**src/rtl/inst_cache_pkg.sv**
```systemverilog
// Shared geometry defaults and controller state encoding for the instruction cache.
package inst_cache_pkg;

    localparam int DEFAULT_LINE_COUNT = 32;
    localparam int DEFAULT_LINE_WORDS = 4;
    localparam int ADDR_W             = 32;
    localparam int WORD_W             = 32;

    typedef enum logic [1:0] {
        IDLE,
        LOOKUP,
        REFILL_REQ,
        REFILL_WAIT
    } state_t;

endpackage

```
**src/rtl/inst_cache_if.sv**
```systemverilog
// Fetch request/response bundles shared between the instruction queue and the cache.
interface IRequest;
    logic        valid;
    logic        ready;
    logic [31:0] addr;

    modport cache (input valid, input addr, output ready);
    modport queue (output valid, output addr, input ready);
endinterface

interface IResponse;
    logic        valid;
    logic [31:0] addr;
    logic [31:0] inst;
    logic [63:0] inst_id;

    modport cache (output valid, output addr, output inst, output inst_id);
    modport queue (input valid, input addr, input inst, input inst_id);
endinterface

```
**src/rtl/icache_array.sv**
```systemverilog
// Tag/valid/data storage: one combinational read port, one write port, bulk valid clear.
module icache_array
    import inst_cache_pkg::*;
#(
    parameter int LINE_COUNT = DEFAULT_LINE_COUNT,
    parameter int LINE_WORDS = DEFAULT_LINE_WORDS,
    parameter int TAG_W      = 23
) (
    input  logic                          clk,
    input  logic                          reset,
    input  logic                          flush,
    input  logic [$clog2(LINE_COUNT)-1:0] rd_index,
    input  logic [$clog2(LINE_WORDS)-1:0] rd_offset,
    output logic                          rd_valid,
    output logic [TAG_W-1:0]              rd_tag,
    output logic [WORD_W-1:0]             rd_data,
    input  logic                          data_we,
    input  logic                          tag_we,
    input  logic [$clog2(LINE_COUNT)-1:0] wr_index,
    input  logic [$clog2(LINE_WORDS)-1:0] wr_offset,
    input  logic [WORD_W-1:0]             wr_data,
    input  logic [TAG_W-1:0]              wr_tag,
    input  logic                          wr_valid
);

    logic [LINE_COUNT-1:0] valid_q;
    logic [TAG_W-1:0]      tag_mem  [LINE_COUNT];
    logic [WORD_W-1:0]     data_mem [LINE_COUNT*LINE_WORDS];

    // Flush wins over a same-cycle tag write so a refill finishing under flush stays invalid.
    always_ff @(posedge clk) begin
        if (reset || flush) begin
            valid_q <= '0;
        end else if (tag_we) begin
            valid_q[wr_index] <= wr_valid;
        end
    end

    // NOTE: tag and data arrays are deliberately not reset; the valid bits alone
    // qualify their contents, and a reset here would prevent RAM inference.
    always_ff @(posedge clk) begin
        if (tag_we) begin
            tag_mem[wr_index] <= wr_tag;
        end
        if (data_we) begin
            data_mem[{wr_index, wr_offset}] <= wr_data;
        end
    end

    assign rd_valid = valid_q[rd_index];
    assign rd_tag   = tag_mem[rd_index];
    assign rd_data  = data_mem[{rd_index, rd_offset}];

endmodule

```
**src/rtl/inst_cache.sv**
```systemverilog
// Direct-mapped instruction cache: one-cycle hits, word-at-a-time line refill over a
// single-outstanding read bus, fence.i flush of all valid bits.
module inst_cache
    import inst_cache_pkg::*;
#(
    parameter int LINE_COUNT = DEFAULT_LINE_COUNT,
    parameter int LINE_WORDS = DEFAULT_LINE_WORDS
) (
    input  logic        clk,
    input  logic        reset,
    IRequest.cache      ireq,
    IResponse.cache     iresp,
    input  logic        flush,
    output logic        busreq_valid,
    input  logic        busreq_ready,
    output logic [31:0] busreq_addr,
    input  logic        busresp_valid,
    input  logic [31:0] busresp_data
);

    localparam int OFF_W = $clog2(LINE_WORDS);
    localparam int IDX_W = $clog2(LINE_COUNT);
    localparam int TAG_W = ADDR_W - IDX_W - OFF_W - 2;
    localparam logic [OFF_W-1:0] LAST_WORD = OFF_W'(LINE_WORDS - 1);

    state_t            state;
    logic [31:0]       addr_q;
    logic [OFF_W-1:0]  count;
    logic              refill_done;
    logic              refill_flushed;

    logic [OFF_W-1:0]  off;
    logic [IDX_W-1:0]  idx;
    logic [TAG_W-1:0]  tag;
    logic              rd_valid;
    logic [TAG_W-1:0]  rd_tag;
    logic [WORD_W-1:0] rd_data;
    logic              hit;
    logic              accept;
    logic              fill_beat;
    logic              fill_last;

    assign off = addr_q[OFF_W+1:2];
    assign idx = addr_q[OFF_W+IDX_W+1:OFF_W+2];
    assign tag = addr_q[31:OFF_W+IDX_W+2];

    // The first lookup after a refill answers from the freshly written data even if a
    // flush kept the line invalid; otherwise a flushed refill would loop forever.
    assign hit       = (state == LOOKUP) && (refill_done || (rd_valid && rd_tag == tag));
    assign accept    = ireq.valid && ireq.ready;
    assign fill_beat = (state == REFILL_WAIT) && busresp_valid;
    assign fill_last = fill_beat && (count == LAST_WORD);

    assign ireq.ready    = (state == IDLE) || hit;
    assign iresp.valid   = hit;
    assign iresp.addr    = addr_q;
    assign iresp.inst    = rd_data;
    assign iresp.inst_id = '0;

    // NOTE: all state here is sequential, so every assignment is non-blocking; a
    // blocking '=' would let later statements see the new value within the same edge.
    always_ff @(posedge clk) begin
        if (reset) begin
            state          <= IDLE;
            count          <= '0;
            busreq_valid   <= 1'b0;
            busreq_addr    <= '0;
            refill_done    <= 1'b0;
            refill_flushed <= 1'b0;
        end else begin
            refill_done <= 1'b0;
            case (state)
                IDLE: begin
                    if (accept) begin
                        addr_q <= ireq.addr;
                        state  <= LOOKUP;
                    end
                end
                LOOKUP: begin
                    if (hit) begin
                        if (ireq.valid) begin
                            addr_q <= ireq.addr;
                        end else begin
                            state <= IDLE;
                        end
                    end else begin
                        count          <= '0;
                        refill_flushed <= flush;
                        busreq_valid   <= 1'b1;
                        busreq_addr    <= {addr_q[31:OFF_W+2], {OFF_W{1'b0}}, 2'b00};
                        state          <= REFILL_REQ;
                    end
                end
                REFILL_REQ: begin
                    if (flush) begin
                        refill_flushed <= 1'b1;
                    end
                    if (busreq_ready) begin
                        busreq_valid <= 1'b0;
                        state        <= REFILL_WAIT;
                    end
                end
                REFILL_WAIT: begin
                    if (flush) begin
                        refill_flushed <= 1'b1;
                    end
                    if (busresp_valid) begin
                        if (count == LAST_WORD) begin
                            refill_done <= 1'b1;
                            state       <= LOOKUP;
                        end else begin
                            count        <= count + 1'b1;
                            busreq_valid <= 1'b1;
                            busreq_addr  <= {addr_q[31:OFF_W+2], count + 1'b1, 2'b00};
                            state        <= REFILL_REQ;
                        end
                    end
                end
                default: state <= IDLE;
            endcase
        end
    end

    icache_array #(
        .LINE_COUNT (LINE_COUNT),
        .LINE_WORDS (LINE_WORDS),
        .TAG_W      (TAG_W)
    ) u_array (
        .clk       (clk),
        .reset     (reset),
        .flush     (flush),
        .rd_index  (idx),
        .rd_offset (off),
        .rd_valid  (rd_valid),
        .rd_tag    (rd_tag),
        .rd_data   (rd_data),
        .data_we   (fill_beat),
        .tag_we    (fill_last),
        .wr_index  (idx),
        .wr_offset (count),
        .wr_data   (busresp_data),
        .wr_tag    (tag),
        .wr_valid  (~refill_flushed)
    );

endmodule
```
**src/flat_wrapper.sv**
```systemverilog
// flat-port wrapper written by rule: the top's interface ports become plain ports
module inst_cache_flat import inst_cache_pkg::*;
#(
    parameter int LINE_COUNT = DEFAULT_LINE_COUNT,
    parameter int LINE_WORDS = DEFAULT_LINE_WORDS
)
  (clk, reset, flush, busreq_valid, busreq_ready, busreq_addr, busresp_valid, busresp_data, ireq_valid, ireq_addr, ireq_ready, iresp_valid, iresp_addr, iresp_inst, iresp_inst_id);
  IRequest ireq_i ();
  IResponse iresp_i ();
  input  logic clk;
  input  logic reset;
  input  logic flush;
  output logic busreq_valid;
  input  logic busreq_ready;
  output logic [31:0] busreq_addr;
  input  logic busresp_valid;
  input  logic [31:0] busresp_data;
  input wire logic [$bits(ireq_i.valid)-1:0] ireq_valid;
  input wire logic [$bits(ireq_i.addr)-1:0] ireq_addr;
  output wire logic [$bits(ireq_i.ready)-1:0] ireq_ready;
  output wire logic [$bits(iresp_i.valid)-1:0] iresp_valid;
  output wire logic [$bits(iresp_i.addr)-1:0] iresp_addr;
  output wire logic [$bits(iresp_i.inst)-1:0] iresp_inst;
  output wire logic [$bits(iresp_i.inst_id)-1:0] iresp_inst_id;
  assign ireq_i.valid = ireq_valid;
  assign ireq_i.addr = ireq_addr;
  assign ireq_ready = ireq_i.ready;
  assign iresp_valid = iresp_i.valid;
  assign iresp_addr = iresp_i.addr;
  assign iresp_inst = iresp_i.inst;
  assign iresp_inst_id = iresp_i.inst_id;
  inst_cache #(.LINE_COUNT(LINE_COUNT), .LINE_WORDS(LINE_WORDS)) u_core (.clk(clk), .reset(reset), .ireq(ireq_i), .iresp(iresp_i), .flush(flush), .busreq_valid(busreq_valid), .busreq_ready(busreq_ready), .busreq_addr(busreq_addr), .busresp_valid(busresp_valid), .busresp_data(busresp_data));
endmodule
```
**config.mk**
```make
export PLATFORM = ihp-sg13g2
export DESIGN_NAME = inst_cache_flat
export DESIGN_NICKNAME = d
export VERILOG_FILES = /design/src/rtl/inst_cache_pkg.sv /design/src/rtl/inst_cache_if.sv /design/src/rtl/icache_array.sv /design/src/rtl/inst_cache.sv /design/src/flat_wrapper.sv
export SDC_FILE = /design/constraint.sdc
export NUM_CORES = 2
export LEC_CHECK = 0
export BUFFER_PORTS_ARGS = -buffer_cell sg13g2_buf_4
export CORE_UTILIZATION = 62
export CTS_CLUSTER_SIZE = 4
export DETAILED_ROUTE_END_ITERATION = 10
export GPL_ROUTABILITY_DRIVEN = 1
export PLACE_DENSITY = 0.82
export SYNTH_ARGS = -nofsm -noshare
export SYNTH_HDL_FRONTEND = slang
export SYNTH_HIERARCHICAL = 1
export SYNTH_MEMORY_MAX_BITS = 65536
export SYNTH_SLANG_ARGS = --single-unit
```
**constraint.sdc**
```tcl
create_clock -name clk -period 3.56 [get_ports clk]
set_input_delay 0.178 -clock clk [delete_from_list [all_inputs] [get_ports clk]]
set_output_delay 0.178 -clock clk [all_outputs]
set_load 0.05 [all_outputs]
```
* Word-level counts from Yosys, hierarchy flattened
Memories as Yosys holds them, arrays and structs flattened. A register that Yosys moved wholly into a read port is not among the register bits.
Cells that the tools add are included.
** Cells by class
- Reductions and logical operators :: 21
- Add/subtract/negate cells :: 1
- Equality and inequality tests :: 14
- $lt $le $gt $ge :: 2
- Bitwise gates (word level) :: 4
- Muxes and demuxes :: 39
** Operators by type and width (count)
- 32-bit two-way mux :: 6
- 32-bit case mux with 2 select lines :: 2
- 32-bit bitwise mux :: 1
- 23-bit == test :: 1
- 2-bit two-way mux :: 9
- 1-bit two-way mux :: 13
- 2-bit != test, second input constant :: 5
- 5-bit AND reduction :: 2
- 2-bit case mux with 4 select lines :: 1
- 4-bit AND reduction :: 2
- 7-bit two-way mux :: 1
- 2-bit == test, second input constant :: 3
- 1-bit logical AND :: 6
- 5-bit by 6-bit < comparator with 1-bit output, second input constant :: 1
- 2-bit by 1-bit != test with 1-bit output, second input constant :: 3
- 2-bit nonzero test :: 3
- 1-bit binary-select mux with 5-bit select :: 1
- 1-bit demux with 5-bit select :: 1
- 5-bit by 1-bit greater-or-equal comparator with 1-bit output, second input constant :: 1
- 5-bit two-way mux :: 1
- 1-bit inverter :: 4
- 2-bit case mux with 2 select lines :: 1
- 1-bit logical OR :: 3
- 3-bit != test, second input constant :: 1
- 9 further kinds :: 9
** Word-level totals
- Register bits :: 103
- Memories kept :: 2
- Output and inout bits :: 163
- Logic and storage cells :: 91
- Bits in writable memories :: 4832
- Input bits :: 70
** Memories
- u_core.u_array.data_mem :: depth 128, bits a word 32, read ports 1, clocked after Yosys merged registers in 1, write ports 1, line icache_array.sv:28 : logic [WORD_W-1:0] data_mem [LINE_COUNT*LINE_WORDS];
- u_core.u_array.tag_mem :: depth 32, bits a word 23, read ports 1, clocked after Yosys merged registers in 1, write ports 1, line icache_array.sv:27 : logic [TAG_W-1:0] tag_mem [LINE_COUNT];

* Logic depth before layout (Yosys ltp)
- Depth in word-level cells :: 10
- Mapped depth :: 17
- Gate-level depth less buffers :: 9

* Hierarchy
The synthesis kept the hierarchy.
** By module, submodules not included
- icache_array :: seq. area each 238281.5 sq um, instances 1, cells each 14496, area each 418143.5 sq um
- inst_cache :: seq. area each 3282.2 sq um, instances 1, cells each 359, area each 6490.1 sq um

* Worst setup path after synthesis
Ideal clock, no wire load.
- Kind :: register to register
- Start point :: register u_core.addr_q[4], in the netlist u_core/iresp.addr[4]
- End point :: register u_core.busreq_valid
- Data arrival time :: 2.698 ns
- Stages on the path, launching flop included :: 15
- Path slack :: 0.710 ns
- Required time :: 3.408 ns
- Setup time :: 0.152 ns
- Path buffers :: 5
- Clock period less this slack :: 2.850 ns
- Path through :: dfrbpq_1 -> buf_16 -> buf_8 -> buf_8 -> buf_8 -> buf_4 -> mux4_1 -> mux4_1 -> mux2_1 -> nor2b_1 -> nor4_1 -> nand4_1 -> or3_2 -> a21oi_1 -> a221oi_1
** Between the ends
- Word-level cells in the longest chain between the ends :: 7
** RTL lines
- from (decl) :: line inst_cache.sv:27 : logic [31:0] addr_q;
- from (signal assigned) :: line inst_cache.sv:75 : addr_q <= ireq.addr;
- from (signal assigned) :: line inst_cache.sv:82 : addr_q <= ireq.addr;
- 1-bit binary-select mux with 5-bit select :: line icache_array.sv:50 : assign rd_valid = valid_q[rd_index];
- 1-bit two-way mux (implied by the code) :: line icache_array.sv:50
- 1-bit logical AND :: line inst_cache.sv:49 : assign hit = (state == LOOKUP) && (refill_done || (rd_valid && rd_tag == tag));
- 1-bit logical OR :: line inst_cache.sv:49
- 1-bit logical AND :: line inst_cache.sv:49
- 2-bit != test (no line)
- 5-bit AND reduction (no line)
- to (signal assigned) :: line inst_cache.sv:66 : busreq_valid <= 1'b0;
- to (signal assigned) :: line inst_cache.sv:89 : busreq_valid <= 1'b1;
- to (signal assigned) :: line inst_cache.sv:99 : busreq_valid <= 1'b0;
- to (decl) :: line inst_cache.sv:14 : output logic busreq_valid,
Every way passes these cells. The select of a mux whose other input is x is not followed.
A chain may end at the register's enable or synchronous reset.

==> Implementation_results.wiki <==
{| class="wikitable"
! Metric !! Value
|-
| Pre-Repair DR Iteration Count || 6
|-
| Final clock skew || 0.0337 ns
|-
| Clock net sink count || 4931
|-
| Status || complete, but fails checks
|-
| H-tree levels || 8
|-
| Pin count of the biggest net entering global routing || 17
|-
| Share of the cycle needed by the critical path after routing || 1.03
|-
| Setup slack of the most critical reg-to-reg path || -0.07 ns
|-
| TritonCTS clock tree || built
|-
| Total area of multi-input combinational cells || approximately 160000 sq um
|-
| Area added between synthesis and finish || 28.0%
|-
| Number of rows in the core area || 218
|-
| Hold Crit Endpoint || u_core/u_array/data_mem[98][15]
|-
| Buffer type at the clock tree root || buf_16
|-
| Smallest hold slack || 0.265 ns
|-
| Slew at the pin with the worst max-slew slack || slightly above 0.9 ns
|-
| Well tap count || 0
|-
| Number of antenna violations at the first check in global routing || 28
|-
| Endpoint arrival time on the critical path || 3.50 ns
|-
| Sum of overflow across all layers after global routing || 0
|-
| Buffers on Ports || 166
|-
| Register bit count reported by yosys || 4931
|-
| Post-Synthesis Cells || 14900
|-
| Syn_area_per_cell || between 20 and 30 sq um
|-
| FMAX || 272 MHz
|-
| Total Die Area || 744000 sq um
|-
| Number of warnings printed during yosys synthesis || 5
|-
| Global-route wire length before repair || ~1600000 um
|-
| Final-report setup violation count || 15
|-
| Number of non-filler instances in the completed layout || ~23000
|-
| Terminus of the critical flop-to-flop path || u_core/iresp.addr[4]
|-
| Cell breakdown of the critical path || buf_16 > buf_8 > buf_16 > buf_16 > buf_16 > buf_4 > buf_4 > mux4_1 > and2_1 > a21oi_1 > a221oi_1 > o21ai_1 > nand3b_1 > buf_2 > buf_8
|-
| Maximum vdd drop || roughly 9.1 mV
|-
| Top library cells by usage in the layout, fill and taps aside || 5045 x mux2_1, 4931 x tiehi, 4926 x dfrbpq_1, 1704 x buf_16, 1615 x buf_1
|-
| Num CTS Buffers || around 1600
|-
| Area of the mapped netlist || 425000 sq um
|-
| Power density normalized to cell area || 353 nW/um^2
|-
| Number of cells on the worst hold path || 3
|-
| Via count of the routed design || approximately 170k
|-
| Endpoint type of the worst setup path || output port
|-
| Worst Reg2Reg Path Length in Cells || 16
|-
| Post-synth top area share || 0.569
|-
| Leading cell type in the layout, fill and taps excluded || mux2_1
|-
| Post-route DRC || 0
|-
| Data required, critical path || 3.38 ns
|-
| Total core area || 682000 sq um
|-
| Die Ht || 863 um
|-
| Register area || 242000 sq um
|-
| Worst Path Max Fanout || 8
|-
| WL per Instance || 53.0 um
|-
| Final TNS setup || -0.421 ns
|-
| Unrepaired setup endpoints after global routing || true
|-
| Static leakage power || 14.4 uW
|-
| Relative max-transition margin || 0.633
|-
| Routability-driven placement congestion ratio || approximately 0.55
|-
| Number of max-cap violations || 0
|-
| Clock-pin slew on the worst setup and hold paths || 0.02 ns
|-
| Share of synthesized area occupied by flip-flops and latches || 0.569
|-
| Total wire length after detailed routing || 1210000 um
|-
| Number of top-level pins || 233
|-
| Slowest stage cell on the critical path || o21ai_1
|-
| Number of buffers and inverters on the critical path || 9
|-
| Number of max-fanout violations in the final report || 8
|-
| Cell total after placement || approximately 21000
|-
| Die X-Extent || 863 um
|-
| Kind of cell adding the most delay to the critical path || buffers and inverters
|-
| Shortest clock period the worst path allows after layout || 3.67 ns
|-
| Antenna viol nets, final || 0
|-
| Launch instance of the worst min-delay path || busresp_data[15]
|-
| Number of global-route vias before repair || between 150k and 200k
|-
| Worst-case clock buffer depth || 5
|-
| Max incr delay on CP || approximately 0.5 ns
|-
| Net count reported at finish || 22800
|-
| Critical Path Source Type || flop
|-
| Launching point of the worst reg2reg path || u_core/iresp.addr[6]
|-
| Violated checks || fanout limit, setup timing
|-
| Synth top area cells || dfrbpq_1 57%, mux2_1 22%, mux4_1 11%
|-
| Clk Latency, worst-skew pair || around 0.6 ns
|-
| Via/cell ratio || about 7.3
|-
| Filler instances || 19100
|-
| Setup WS post-layout || -0.114 ns
|-
| Worst Hold Class || input pin to flop
|-
| Hold Fails Final Rpt || 0
|-
| Crit Path Category || flop to output port
|-
| Library cell appearing most often on the critical path || buf_16
|-
| Cell type contributing the most total cell area after synthesis || dfrbpq_1
|-
| Pre-CTS setup slack || -0.660 ns
|-
| Total GRT Usage || 0.192
|-
| Starting density of the core || 0.623
|-
| Ratio of cells with drive above 1 in the final layout || 0.137
|-
| Max-slew violation total from the final report || 0
|-
| Iteration-0 DRC Markers || roughly 18000
|-
| Placed wire-length estimate after detailed placement || 733000 um
|-
| Cell variety after synth || 42
|}
[per-stage QoR]
step	power, uW	cell area [sq um]	utilization
after detailed placement	97700	460000	0.675
after global routing	194000	544000	0.798
after global placement	97600	460000	0.675
after CTS	188000	540000	0.792
after floorplan	92700	461000	-
final	192000	544000	0.798
[worst max-delay path by stage]
stage / slack (ns) / endpoint / depth (start not counted) / startpoint
final: -0.11 / iresp_inst[21] / 15 / u_core/iresp.addr[4]
after global routing: -0.50 / iresp_inst[24] / 11 / u_core/iresp.addr[4]
after CTS: -0.32 / iresp_inst[24] / 11 / u_core/iresp.addr[4]
after detailed placement: -0.66 / iresp_inst[0] / 11 / u_core/iresp.addr[4]
after global placement: -0.76 / iresp_inst[0] / 11 / u_core/iresp.addr[4]
after floorplan: 0.71 / u_core/busreq_valid / 14 / u_core/iresp.addr[4]
[cell families (layout without fill, tap and decap cells)]
logic type / Yosys count / in the layout / synth area share
muxes: 6313 / 6313 / 0.329
DFF: 4931 / 4931 / 0.569
buffers and inverters: 1830 / 4733 / 0.0634
and+or+nand+nor: 1055 / 1055 / 0.0213
AOI/OAI and AO/OA: 708 / 708 / 0.0171
xor gates and xnor gates: 15 / 15 / 0.000513
other: 3 / 5012 / 0.0000513
[layer usage]
layer / track usage / vias to the layer above / routed length (um)
Metal3: 0.277 / 12300 / 466000
Metal2: 0.462 / 83400 / 576000
Metal1: - / 70900 / -
Metal5: 0.00348 / - / 11200
Metal4: 0.0449 / 563 / 153000
[cell type report]
cell class	count	area share
Sequential cell	4931	0.444
Multi-Input combinational cell	8091	0.288
Clock buffer	1605	0.134
Tie cell	4997	0.0667
Timing Repair Buffer	3097	0.0662
Inverter	30	0.000334
Antenna cell	15	0.000150
Clock inverter	1	0.0000100
[sequential cells by signal, summed over array words and instances, names as in the netlist]
name                     count
u_core/u_array/data_mem   4096
u_core/u_array/tag_mem     736
u_core/iresp.addr           32
u_core/u_array/valid_q      32
u_core/busreq_addr          29
u_core/state                 2
u_core/busreq_valid          1
u_core/count                 1
u_core/refill_done           1
u_core/refill_flushed        1
[cell usage after synthesis, drive strengths merged]
cell    count
or2        18
nor2      226
inv        30
and4        3
nand2b    239
a21oi     150
nand4      29
mux2     5058
nand3      77
and3        2
nor4       28
o21ai     318
xor2       15
a221oi    104
buf      1800
or3         5
tielo       1
dfrbpq   4931
or4         1
a21o        5
nand2     215
and2       51
mux4     1255
nand3b      2
tiehi       2
a22oi     131
nor3       45
nor2b     114
[worst register-to-register path: stages (launching register included)]
cell	delay [ns]
dfrbpq_2	0.23
buf_8	0.13
buf_4	0.18
buf_2	0.24
mux4_1	0.34
mux4_1	0.26
mux2_1	0.18
xor2_1	0.16
nor4_2	0.28
nand2_1	0.10
or3_2	0.23
buf_1	0.11
a21oi_2	0.16
buf_1	0.19
buf_1	0.16
mux2_1	0.19
dlygate4sd3_1	0.39
[report_power, final]
part           switching [uW]  internal (uW)
clock                   25200          65300
combinational           12000          12700
sequential                395          76000
total                   37600         154000
[timing repair]
action                     4_1_cts  5_1_grt
setup buffers                   76       68
gates cloned                     0        0
hold endpoints to repair       721        6
pin swaps                      122      130
hold buffers                   135        3
resized for setup              667      426
setup endpoints to repair       34       62
(Power assumes the default switching activity.)
